===== config.mk =====
export PLATFORM = asap7
export DESIGN_NAME = byte_nibble_splitter
export DESIGN_NICKNAME = d
export VERILOG_FILES = /design/src/rtl/splitter_pkg.sv /design/src/rtl/byte_nibble_splitter_nibble_select.sv /design/src/rtl/byte_nibble_splitter.sv
export SDC_FILE = /design/constraint.sdc
export NUM_CORES = 1
export LEC_CHECK = 0
export BUFFER_PORTS_ARGS = -buffer_cell BUFx2_ASAP7_75t_R
export CORE_ASPECT_RATIO = 1.25
export CORE_MARGIN = 1
export CORE_UTILIZATION = 25
export CORNER = BC
export CTS_CLUSTER_SIZE = 8
export DETAILED_ROUTE_END_ITERATION = 8
export GPL_TIMING_DRIVEN = 0
export SYNTH_ARGS = -nofsm -noshare
export SYNTH_HDL_FRONTEND = slang
export SYNTH_SLANG_ARGS = --single-unit

===== constraint.sdc =====
# times in ps, capacitances in fF
create_clock -name clk -period 490 [get_ports clk]
set_input_delay 24.5 -clock clk [delete_from_list [all_inputs] [get_ports clk]]
set_output_delay 24.5 -clock clk [all_outputs]
set_load 2 [all_outputs]

===== src/rtl/splitter_pkg.sv =====
// Shared types and defaults for the byte-to-nibble splitter.
// The FSM encoding is fixed at two bits so the debug taps stay stable.
package splitter_pkg;

    typedef enum logic [1:0] {
        IDLE   = 2'd0,
        FIRST  = 2'd1,
        SECOND = 2'd2
    } state_t;

    localparam int DEF_NIB_W = 4;

endpackage


===== src/rtl/byte_nibble_splitter_nibble_select.sv =====
// Combinational nibble picker: chooses the first or second nibble of a byte
// according to the emission phase and the configured ordering.
module nibble_select
    import splitter_pkg::*;
#(
    parameter int NIB_W    = DEF_NIB_W,
    parameter int HI_FIRST = 1
) (
    input  logic [2*NIB_W-1:0] byte_in,
    input  logic               second,
    output logic [NIB_W-1:0]   nib
);

    localparam logic HI_BIT = (HI_FIRST != 0);

    logic take_hi;

    // High-first order takes the upper half in the first phase; low-first inverts that.
    assign take_hi = second ^ HI_BIT;
    assign nib     = take_hi ? byte_in[2*NIB_W-1:NIB_W] : byte_in[NIB_W-1:0];

endmodule


===== src/rtl/byte_nibble_splitter.sv =====
// Splits each accepted byte into two nibbles on a valid/ready output,
// allowing back-to-back bytes at one byte per two cycles, and counts bytes sent.
module byte_nibble_splitter
    import splitter_pkg::*;
#(
    parameter int NIB_W    = DEF_NIB_W,
    parameter int HI_FIRST = 1,
    parameter int CNT_W    = 16
) (
    input  logic               clk,
    input  logic               rst,
    input  logic [2*NIB_W-1:0] in_data,
    input  logic               in_valid,
    output logic               in_ready,
    output logic [NIB_W-1:0]   out_nib,
    output logic               out_valid,
    input  logic               out_ready,
    output logic               out_last,
    output logic [CNT_W-1:0]   byte_cnt,
    output logic               busy
);

    localparam int BYTE_W = 2 * NIB_W;

    state_t            state_q, state_d;
    logic [BYTE_W-1:0] hold_q, hold_d;
    logic [CNT_W-1:0]  cnt_q, cnt_d;
    logic [NIB_W-1:0]  sel_nib;
    logic              phase;
    logic              in_xfer;
    logic              out_xfer;

    assign phase = (state_q == SECOND);

    nibble_select #(
        .NIB_W   (NIB_W),
        .HI_FIRST(HI_FIRST)
    ) u_sel (
        .byte_in(hold_q),
        .second (phase),
        .nib    (sel_nib)
    );

    // Output decode; in SECOND the ready path is combinational so the next
    // byte can be loaded on the same edge the last nibble leaves.
    always_comb begin
        in_ready  = 1'b0;
        out_valid = 1'b0;
        out_last  = 1'b0;
        out_nib   = '0;
        case (state_q)
            IDLE: begin
                in_ready = !rst;
            end
            FIRST: begin
                out_valid = 1'b1;
                out_nib   = sel_nib;
            end
            SECOND: begin
                out_valid = 1'b1;
                out_last  = 1'b1;
                out_nib   = sel_nib;
                in_ready  = out_ready && !rst;
            end
            default: begin
                in_ready = 1'b0;
            end
        endcase
    end

    assign in_xfer  = in_valid && in_ready;
    assign out_xfer = out_valid && out_ready;

    always_comb begin
        state_d = state_q;
        hold_d  = hold_q;
        cnt_d   = cnt_q;
        case (state_q)
            IDLE: begin
                if (in_xfer) begin
                    hold_d  = in_data;
                    state_d = FIRST;
                end
            end
            FIRST: begin
                if (out_xfer) begin
                    state_d = SECOND;
                end
            end
            SECOND: begin
                if (out_xfer) begin
                    cnt_d = cnt_q + CNT_W'(1);
                    if (in_xfer) begin
                        hold_d  = in_data;
                        state_d = FIRST;
                    end else begin
                        state_d = IDLE;
                    end
                end
            end
            default: begin
                state_d = IDLE;
            end
        endcase
    end

    always_ff @(posedge clk or posedge rst) begin
        if (rst) begin
            state_q <= IDLE;
            hold_q  <= '0;
            cnt_q   <= '0;
        end else begin
            state_q <= state_d;
            hold_q  <= hold_d;
            cnt_q   <= cnt_d;
        end
    end

    assign byte_cnt = cnt_q;
    assign busy     = (state_q != IDLE);

endmodule


# After elaboration in Yosys (flattened, before gate mapping)
# Cells that the tools add are included.
dict set report word_totals {
  register_bits 26
  out_inout_bits 24
  wordCells 33
}
dict set report op_classes {
  n_addsub 1
  n_eq_ne 5
  n_mux 13
  reduce_logical 11
}
# operator n
set ops {}
lappend ops {{16-bit by 1-bit adder with 16-bit output, second input constant} 1}
lappend ops {{8-bit two-way mux} 2}
lappend ops {{8-bit case mux with 2 select lines} 1}
lappend ops {{4-bit two-way mux} 2}
lappend ops {{2-bit two-way mux} 3}
lappend ops {{2-bit != test, second input constant} 3}
lappend ops {{2-bit case mux with 3 select lines} 1}
lappend ops {{2-bit AND reduction} 2}
lappend ops {{2-bit nonzero test} 2}
lappend ops {{1-bit logical AND} 3}
lappend ops {{1-bit two-way mux} 3}
lappend ops {{3-bit AND reduction} 1}
lappend ops {{2-bit by 1-bit == test with 1-bit output, second input constant} 1}
lappend ops {{2-bit == test, second input constant} 1}
lappend ops {{2-bit logical NOT} 1}
lappend ops {{1-bit case mux with 2 select lines} 1}
lappend ops {{2-bit OR reduction} 1}
lappend ops {{1-bit logical NOT} 1}

# Logic depth before layout (Yosys ltp)
# Gate-level depths: netlist of the first run.
dict set report logic_depth {
  word_depth 7
  depth_mapped 7
}

# Modules after synthesis
# From an unflattened synthesis of the first run, not the netlist that was laid out.
dict set report hier_totals {
  cells_unflattened 132
  area_unflattened_um2 19.391
}
# module instances cells_per_inst area_per_inst_um2 seq_area_each_um2
set modules_own_cells {}
lappend modules_own_cells {byte_nibble_splitter 1 123 18.590 9.856}
lappend modules_own_cells {nibble_select 1 9 0.802 0.000}

# Worst setup path before layout of the first run
# OpenSTA, ideal clock, no wires.
dict set report synth_path {
  path_type {reg-to-reg}
  start {register state_q[0]}
  end {register hold_q[1]}
  setup_ps 14.6
  arrival_time_ps 165.3
  required_time_ps 475.4
  path_slack_ps 310.0
  path_stages_with_launch 7
  path_buffers 2
  period_less_slack_ps 180.0
  path_cell_list {DFFASRHQNx1 INVx1 OR4x1 BUFx2 BUFx3 NAND2x1 OA21x2}
}
dict set report synth_via {
  elab_chain_len 6
  elab_cells_between_ends 14
  cone_classes {3 x eq/ne; 5 x mux; 6 x reduce/logical}
}
# element line
set synth_rtl {}
lappend synth_rtl {{from (decl)} byte_nibble_splitter.sv:25} ;# state_t state_q, state_d;
lappend synth_rtl {{from (signal assigned)} byte_nibble_splitter.sv:113} ;# state_q <= state_d;
lappend synth_rtl {{2-bit == test (tied with other cells)} {byte_nibble_splitter.sv:51, byte_nibble_splitter.sv:78}}
lappend synth_rtl {{1-bit case mux with 2 select lines or 2-bit OR reduction (tied branches)} -}
lappend synth_rtl {{1-bit logical AND or 1-bit two-way mux (tied branches)} {byte_nibble_splitter.sv:71, byte_nibble_splitter.sv:51}}
lappend synth_rtl {{8-bit two-way mux or 1-bit logical AND (tied branches)} -}
lappend synth_rtl {{8-bit two-way mux or 2-bit != test (tied branches)} -}
lappend synth_rtl {{8-bit case mux with 2 select lines or 2-bit AND reduction (tied branches)} -}
lappend synth_rtl {{to (signal assigned)} byte_nibble_splitter.sv:114} ;# hold_q <= hold_d;
lappend synth_rtl {{to (decl)} byte_nibble_splitter.sv:26} ;# logic [BYTE_W-1:0] hold_q, hold_d;
# Parallel ways exist; a longest one is shown, timed or not. The select of a mux whose other input is x is not followed.
# A chain may end at the register's enable or synchronous reset.

# Worst setup path after layout of the first run
dict set report layout_path {
  start {register state_q[0]}
  end {output out_nib[2]}
}
dict set report layout_via {
  elab_chain_len 3
  elab_cells_between_ends 5
  cone_classes {2 x eq/ne; 2 x mux; 1 x reduce/logical}
}
# element line
set layout_rtl {}
lappend layout_rtl {{2-bit == test or 2-bit by 1-bit == test with 1-bit output (tied branches)} {byte_nibble_splitter.sv:33, byte_nibble_splitter.sv:51}}
lappend layout_rtl {{4-bit two-way mux or 2-bit OR reduction (tied branches)} -}
lappend layout_rtl {{4-bit two-way mux (*)} byte_nibble_splitter.sv:51} ;# case (state_q)
lappend layout_rtl {{to (decl)} byte_nibble_splitter.sv:15} ;# output logic [NIB_W-1:0] out_nib,
# Every way passes the cells marked *; elsewhere a longest branch is shown, timed or not.

==> qor.txt, run 1 <==
Arr. time, crit path: 185 ps
Final nets: 207
Pleak: 11.7 nW
Status: finished clean
Post-Syn Area: 19.1 µm²
# setup viols final: 0
Max Cap Viol: 0
CTS max path bufs: 2
Relative slew slack: 0.498
Final Util: 0.349
CP Cell Sequence: INVx1, NAND2x1, OAI22x1, BUFx2
CP top delay family: flip-flops
WS Path Type: register to output pin
Diodes inserted: 0
DRC: 0
Switch Pwr: 0.0964 mW
DPL Wire Length: 269 µm
Layout cell share with drive strength beyond 1: 0.368
Async SR Flop Fraction: 1.00
Die height: 11.8 µm
Initial Utilization: 0.260
Final Wtd Congestion: 0.554
Ys Warns: 1
Final Cycle Share: 0.427
Clk pwr share: 0.117
Area added between synthesis and finish: 34.4%
Layout Skew: 3.41 ps
Skew-Pair Late Insertion Delay: 36 ps
Unrepaired setup endpoints after global routing: false
FP Rows: 35
Crit-path max FO: 6
P per Cell Area: 10,400 nW/µm²
CP bufs+invs: 2
Sw frac: 0.362
Gr ovfl total: 0
Actual transition at the worst max-transition pin: 161 ps
Netlist cell types: 21
Number of DRC markers in iteration 0: 13
PortBufs: 35
Routed vias: 1,269
Syn avg cell area: 0.158 µm²
Global-route wire length before repair: 591 µm
Post-route ant nets: 0
Startpoint types: register
P_int: 0.170 mW
Routed len/inst: 1.32 µm
Largest net degree at the start of global routing: 28
CTS tree: done
DRT Wirelength: 348 µm
Slew Viols, Final: 0
Gate Count Post-Synth: 121
Final instance area: 25.6 µm²
Clock sinks: 26
Max Freq: 4780 MHz
CTS Buf Count: 3
Synth Flop Type: DFFASRHQNx1
Seq pwr share: 0.478
Critical-path top delay cell: DFFASRHQNx1
Top-Level Pins: 36
Clock root buffer: BUFx2
Final Hold Vio Count: 0
Number of synthesized register bits: 26
Post-layout total power: 0.266 mW
Peak supply drop: 0.00149 V
WP data required: 466 ps
Pre-Repair DR Iteration Count: 3
Horiz. Die Dim: 9.81 µm
Vias per cell: 4.83
Gate power share: 0.406
DP Area: 24.8 µm²
Total die area: 115 µm²
Post-CTS sizing: 0
Tmin final: 209 ps
Core area: 73.5 µm²
Clock-pin slew on the worst setup and hold paths: 30 ps
Max incr delay on CP: 57 ps
H-tree Lvls: 1
Total Routing Usage GR: 0.0398
Vias in the first global route: 1,295
Sequential cell area fraction in the yosys report: 0.517
CP endpoint kind: output pin
Hold WC Path Type: input pin to register
Final TNS setup: 0 ps
## placed cells by master (no fill, tap or decap)
master / instances
BUFx3: 2
INVx1: 22
NAND2x1: 12
AND3x1: 1
OR3x1: 6
AND5x1: 1
XNOR2x1: 6
AND2x2: 1
BUFx6f: 1
OR5x1: 2
XNOR2x2: 10
OAI21x1: 1
OA21x2: 8
BUFx2: 48
NOR2x1: 6
OR4x1: 8
OAI22x1: 4
TIEHIx1: 26
OA211x2: 1
AO21x1: 1
DFFASRHQNx1: 26
## repair_timing
item,4_1_cts,5_1_grt
setup buffers,0,0
hold buffers,9,0
endpoints found under the hold margin,9,0
setup endpoints to repair,0,0
## final timing paths
| check | start | cells after the start | end | slack (ps) |
|---|---|---|---|---|
| worst min-delay path | out_ready | 3 | state_q[0]$_DFFE_PP0P_ | 8 |
| worst max register to register | state_q[0]$_DFFE_PP0P_ | 6 | hold_q[1]$_DFFE_PP0P_ | 297 |
| worst max-delay path | state_q[0]$_DFFE_PP0P_ | 4 | out_nib[2] | 281 |
| min in group asynchronous | rst | 2 | hold_q[3]$_DFFE_PP0P_ | 25 |
| worst min register to register | byte_cnt[15]$_DFFE_PP0P_ | 2 | byte_cnt[15]$_DFFE_PP0P_ | 43 |
| max in group asynchronous | rst | 2 | byte_cnt[10]$_DFFE_PP0P_ | 437 |
## synthesized netlist by cell type (all sizes together) (2+ instances only)
| master | instances | area share |
|---|---|---|
| OA21 | 8 | 0.043 |
| XNOR2 | 16 | 0.14 |
| NOR2 | 6 | 0.028 |
| NAND2 | 12 | 0.055 |
| OR4 | 8 | 0.043 |
| OAI22 | 4 | 0.031 |
| INV | 22 | 0.050 |
| DFFASRHQN | 26 | 0.52 |
| OR5 | 2 | 0.012 |
| BUF | 4 | 0.021 |
| OR3 | 6 | 0.028 |
## metrics by stage
stage	worst slack (ps)	hold slack, ps	std cells
after floorplan	310	19.8	146
after global placement	287	38.1	251
after detailed placement	287	38.1	251
after CTS	279	5.77	263
after global routing	271	4.62	263
final	281	7.77	263
## state kept, by name (all words and copies together) (netlist names)
name and cells:
hold_q 8, byte_cnt 16, state_q 2
## final cells by class
class                           instances  area, µm²
Buffer                                  4      0.394
Multi-Input combinational cell         68       7.81
Timing Repair Buffer                   44       3.21
Clock buffer                            3      0.219
Fill cell                             405       47.9
Tap cell                               70       2.04
Tie cell                               26       1.14
Inverter                               22      0.962
Sequential cell                        26       9.86
## cell families after synthesis
group,after synthesis,synth area share
flops,26,0.517
compound gates,15,0.0902
other cells,1,0.00229
simple gates,37,0.180
buf+inv,26,0.0711
xor+xnor,16,0.139
## power groups by stage
stage / registers (mW) / clock network (mW) / logic (mW)
2_1_floorplan: 0.127 / 0 / 0.0777
3_3_place_gp: 0.130 / 0 / 0.107
3_5_place_dp: 0.130 / 0 / 0.108
4_1_cts: 0.128 / 0.0328 / 0.110
5_1_grt: 0.130 / 0.0354 / 0.114
6_report: 0.127 / 0.0311 / 0.108
## per-layer routing
layer,wire length (µm),part of all wire,vias up,track usage
M2,141,0.41,698,0.0823
M3,165,0.47,52,0.0813
M4,21,0.060,22,0.0111
M1,-,-,497,-
M5,20,0.057,0,0.0199
M7,0,0,-,0
M6,0,0,0,0
## tightest hold or removal path, cell delays in order
cell     delay (ps)
BUFx2            10
BUFx2            17
OAI21x1           7
No activity file was read; power rests on OpenSTA's default activity.
==> run 2: changes to the inputs <==
clock period = 175 ps   (was 490 ps; I/O delays follow)
==> run 2 against run 1 <==
The flow now finishes with violations (setup timing); highest routed layer unchanged; flip-flop and latch count did not move; first-iteration DRC count decreased by 85%; final cell count grew 8.4%; sequential share of layout area decreased by 3.0 points; largest power group is now combinational cells; via count grew 10%; clock power increased to 2.9 times the previous value.
==> qor.txt, run 2 (same netlist as run 1, synthesis figures left out) <==
Critical-path top delay cell: DFFASRHQNx1
Core area: 73.5 µm²
Clock-pin slew on the worst setup and hold paths: 32 ps
Slew Viols, Final: 0
DPL Wire Length: 268 µm
Routed vias: 1,399
Largest register FFs: 16
Number of DRC markers in iteration 0: 2
CTS tree: done
Post-route ant nets: 0
Global-route wire length before repair: 633 µm
CTS Buf Count: 3
PortBufs: 35
CP most frequent cell: OR4x1
FP Rows: 35
DP Area: 24.8 µm²
DRC: 0
Final nets: 229
P per Cell Area: 29,300 nW/µm²
Final Cycle Share: 1.04
CP top delay family: simple AND/OR/NAND/NOR gates
Diodes inserted: 0
H-tree Lvls: 1
Skew-Pair Late Insertion Delay: 37 ps
Final Wtd Congestion: 0.538
Commonest cells after routing, fill and taps aside: BUFx2, DFFASRHQNx1, TIEHIx1
Total Routing Usage GR: 0.0424
DRT Wirelength: 376 µm
Total die area: 115 µm²
Pleak: 14.0 nW
Initial Utilization: 0.260
Relative slew slack: 0.730
CP endpoint kind: register
Clock root buffer: BUFx2
CTS max path bufs: 2
Placed insts: 251
Max incr delay on CP: 48 ps
Commonest non-fill, non-tap cell in the layout: BUFx2
Final worst slack: -7.63 ps
Critical Path Stages: 5
Reg2Reg Depth: 5
Largest net degree at the start of global routing: 28
Unrepaired setup endpoints after global routing: true
Die height: 11.8 µm
Layout cell share with drive strength beyond 1: 0.460
# setup viols final: 7
Area added between synthesis and finish: 45.9%
CP bufs+invs: 1
Max Cap Viol: 0
Failing checks: setup timing
Horiz. Die Dim: 9.81 µm
Routed len/inst: 1.32 µm
CP Cell Sequence: OR4x1, OR4x1, BUFx6f, OR4x1, XNOR2x1
Max Freq: 5480 MHz
Actual transition at the worst max-transition pin: 86.4 ps
Gr ovfl total: 0
Final Hold Vio Count: 0
Final instance area: 27.8 µm²
Top-Level Pins: 36
Crit-path max FO: 5
Final TNS setup: -15.9 ps
Vias per cell: 4.91
WP data required: 198 ps
Post-Layout Cell Count: 285
Pre-Repair DR Iteration Count: 2
Vias in the first global route: 1,368
Hold WC Path Type: input pin to register
Tmin final: 183 ps
Status: finished, violations left
Layout Skew: 3.76 ps
WS Path Type: register to register
Startpoint types: register
Arr. time, crit path: 206 ps
Cells on Worst Hold Path: 4
Filler cells: 397
Clock sinks: 26
Peak supply drop: 0.00435 V
-- run 2: worst reg2reg max path, stage by stage (launching register included) --
cell         delay (ps)
DFFASRHQNx1          48
OR4x1                28
OR4x1                33
BUFx6f               19
OR4x1                31
XNOR2x1              10
-- run 2: path summary, 6_finish.rpt --
path,start,endpoint,slack (ps)
worst max register to register,byte_cnt[2]$_DFFE_PP0P_,byte_cnt[7]$_DFFE_PP0P_,-8
worst min-delay path,out_ready,state_q[0]$_DFFE_PP0P_,5
min in group asynchronous,rst,hold_q[4]$_DFFE_PP0P_,9
max in group asynchronous,rst,byte_cnt[10]$_DFFE_PP0P_,142
worst max-delay path,byte_cnt[2]$_DFFE_PP0P_,byte_cnt[7]$_DFFE_PP0P_,-8
worst min register to register,byte_cnt[15]$_DFFE_PP0P_,byte_cnt[15]$_DFFE_PP0P_,43
-- run 2: where the power goes --
group / switching, mW / internal, mW / total (mW) / leakage [nW]
registers: 0.0565 / 0.290 / 0.347 / 3.12
clock network: 0.0662 / 0.0237 / 0.0899 / 0.130
logic: 0.167 / 0.212 / 0.379 / 10.8
total: 0.290 / 0.525 / 0.815 / 14.0
-- run 2: area by class of cell --
class	count	area (µm²)	share of cell area
Multi-Input combinational cell	68	7.95	0.286
Sequential cell	26	9.86	0.354
Inverter	22	1.01	0.0362
Tie cell	26	1.14	0.0409
Timing Repair Buffer	67	5.18	0.186
Clock buffer	3	0.219	0.00786
Buffer	3	0.437	0.0157
Tap cell	70	2.04	0.0734
-- run 2: metal layers --
metal  GRT usage  wire, µm  up-vias
M1             -         -      539
M2        0.0859       143      778
M3        0.0869       186       59
M4        0.0150        24       23
M5        0.0195        22        0
M6             0         0        0
M7             0         0        -
-- run 2: repair_timing --
action,in CTS,in global routing
pin swaps,6,5
hold endpoints to repair,10,26
gates cloned,0,1
hold buffers,18,2
resized for setup,6,7
setup buffers,9,2
setup endpoints to repair,18,25
-- run 2: metrics by stage --
step	total power [mW]	util	hold WS (ps)	setup slack, ps
floorplan	0.573	-	4.05	-1.07
global placement	0.664	0.338	22.3	-8.44
detailed placement	0.666	0.338	22.3	-9.37
CTS	0.804	0.370	2.93	-7.42
global route	0.850	0.379	3.74	-12.8
finish	0.815	0.379	5.07	-7.63
==> run 3: changes to the inputs <==
SETUP_SLACK_MARGIN = 20.0   (was unset)
TNS_END_PERCENT = 1   (was unset)
==> run 3 against run 2 <==
The run still ends with setup timing unresolved; register-to-register slack improved by 3 ps; largest power group unchanged; sequential share of layout area decreased by 0.49 points; global-route usage decreased by 0.068 points; via count decreased by 0.71%; routed wire length decreased by 2.4%; clock skew decreased by 0.52 ps; clock power decreased by 0.9%; first-iteration DRC count unchanged; critical path depth unchanged; highest routed layer unchanged; die area unchanged.
==> qor.txt, run 3 (same netlist as run 1, synthesis figures left out) <==
Vias in the first global route: 1,371
DRT Wirelength: 367 µm
Clock root buffer: BUFx2
CP endpoint kind: register
Filler cells: 391
Post-route ant nets: 0
DPL Wire Length: 268 µm
Peak supply drop: 0.00451 V
Final Wtd Congestion: 0.538
Final TNS setup: -9.76 ps
CTS max path bufs: 2
Total Routing Usage GR: 0.0418
Gr ovfl total: 0
Top-Level Pins: 36
Largest net degree at the start of global routing: 28
WL M4: 25 µm
Final Hold Vio Count: 0
Total die area: 115 µm²
Number of DRC markers in iteration 0: 2
Unrepaired setup endpoints after global routing: true
P per Cell Area: 29,100 nW/µm²
Tmin final: 179 ps
Actual transition at the worst max-transition pin: 89.7 ps
Pre-Repair DR Iteration Count: 4
Routed len/inst: 1.31 µm
Clock-pin slew on the worst setup and hold paths: 31 ps
Initial Utilization: 0.260
Commonest non-fill, non-tap cell in the layout: BUFx2
Final instance area: 28.2 µm²
Arr. time, crit path: 203 ps
Max Freq: 5580 MHz
Hold WC Path Type: input pin to register
WS Path Type: register to register
Vias per cell: 4.94
Slew Viols, Final: 0
Status: finished, violations left
Routing usage on M3: 0.0861
Crit-path max FO: 10
Pre-CTS WS: -9.37 ps
FP Rows: 35
H-tree Lvls: 1
Largest register FFs: 16
# setup viols final: 4
CTS tree: done
Final worst slack: -4.35 ps
DP Area: 24.8 µm²
Final Cycle Share: 1.02
Post-layout total power: 0.821 mW
Diodes inserted: 0
Commonest cells after routing, fill and taps aside: BUFx2, DFFASRHQNx1, TIEHIx1
Placed insts: 251
PortBufs: 35
Pleak: 14.5 nW
Relative slew slack: 0.720
Final nets: 225
DRC: 0
Routed vias: 1,389
Horiz. Die Dim: 9.81 µm
WP data required: 198 ps
CTS Buf Count: 3
Global-route wire length before repair: 624 µm
Layout Skew: 3.25 ps
Global-route M2 utilization: 0.0849
Startpoint types: register
Layout cell share with drive strength beyond 1: 0.502
Max Cap Viol: 0
Failing checks: setup timing
Area added between synthesis and finish: 47.9%
Core area: 73.5 µm²
Grt M4 use: 0.0146
Skew-Pair Late Insertion Delay: 36 ps
Die height: 11.8 µm
Clock sinks: 26
Most used routing layer: M3
WL M2: 135 µm
Post-Layout Cell Count: 281
WL M3: 185 µm
-- run 3: cell types whose count changed in the layout (fill, tap and decap cells not counted), sizes merged --
cell,delta
BUF,-4
-- run 3: routing by layer --
| layer | part of all wire | vias to the layer above |
|---|---|---|
| M6 | 0 | 0 |
| M2 | 0.37 | 779 |
| M5 | 0.054 | 0 |
| M7 | 0 | - |
| M3 | 0.50 | 56 |
| M1 | - | 531 |
| M4 | 0.068 | 23 |
-- run 3: layout make-up --
type	instances	area, µm²	area share
tie	26	1.14	0.0403
multi-input combinational	68	8.47	0.300
clock buffer	3	0.219	0.00775
timing repair buffer	62	4.72	0.167
inverter	22	1.06	0.0377
buffer	4	0.700	0.0248
tap	70	2.04	0.0724
sequential	26	9.86	0.349
-- run 3: path summary, 6_finish.rpt --
path	start	endpoint	slack (ps)	cells after the start
min in group asynchronous	rst	hold_q[0]$_DFFE_PP0P_	7	4
hold / removal	in_data[3]	hold_q[3]$_DFFE_PP0P_	7	4
setup reg to reg	byte_cnt[1]$_DFFE_PP0P_	byte_cnt[7]$_DFFE_PP0P_	-4	5
hold reg to reg	byte_cnt[15]$_DFFE_PP0P_	byte_cnt[15]$_DFFE_PP0P_	43	2
setup / recovery	byte_cnt[1]$_DFFE_PP0P_	byte_cnt[7]$_DFFE_PP0P_	-4	5
max in group asynchronous	rst	hold_q[7]$_DFFE_PP0P_	142	4
-- run 3: critical path, cell delays in order (launching register included) --
cell and delay (ps):
DFFASRHQNx1 49, OR4x1 28, OR4x1 30, BUFx6f 20, OR4x1 28, XNOR2x1 10
-- run 3: repair_timing --
| action | 4_1_cts | 5_1_grt |
|---|---|---|
| resized for setup | 28 | 3 |
| setup buffers | 7 | 0 |
| pin swaps | 21 | 9 |
| hold buffers | 20 | 0 |
| setup endpoints to repair | 29 | 29 |
| hold endpoints to repair | 36 | 0 |
-- run 3: metrics by stage --
| step | util | hold slack, ps |
|---|---|---|
| 2_1_floorplan | - | 4.05 |
| 3_3_place_gp | 0.338 | 22.3 |
| 3_5_place_dp | 0.338 | 22.3 |
| 4_1_cts | 0.382 | 3.61 |
| 5_1_grt | 0.384 | 4.47 |
| 6_report | 0.384 | 6.65 |
-- run 3: power by group --
group | total [mW] | leakage (nW) | switching [mW] | internal [mW]
clock | 0.0891 | 0.130 | 0.0655 | 0.0237
combinational | 0.376 | 11.3 | 0.169 | 0.208
sequential | 0.356 | 3.12 | 0.0658 | 0.290
total | 0.821 | 14.5 | 0.300 | 0.521
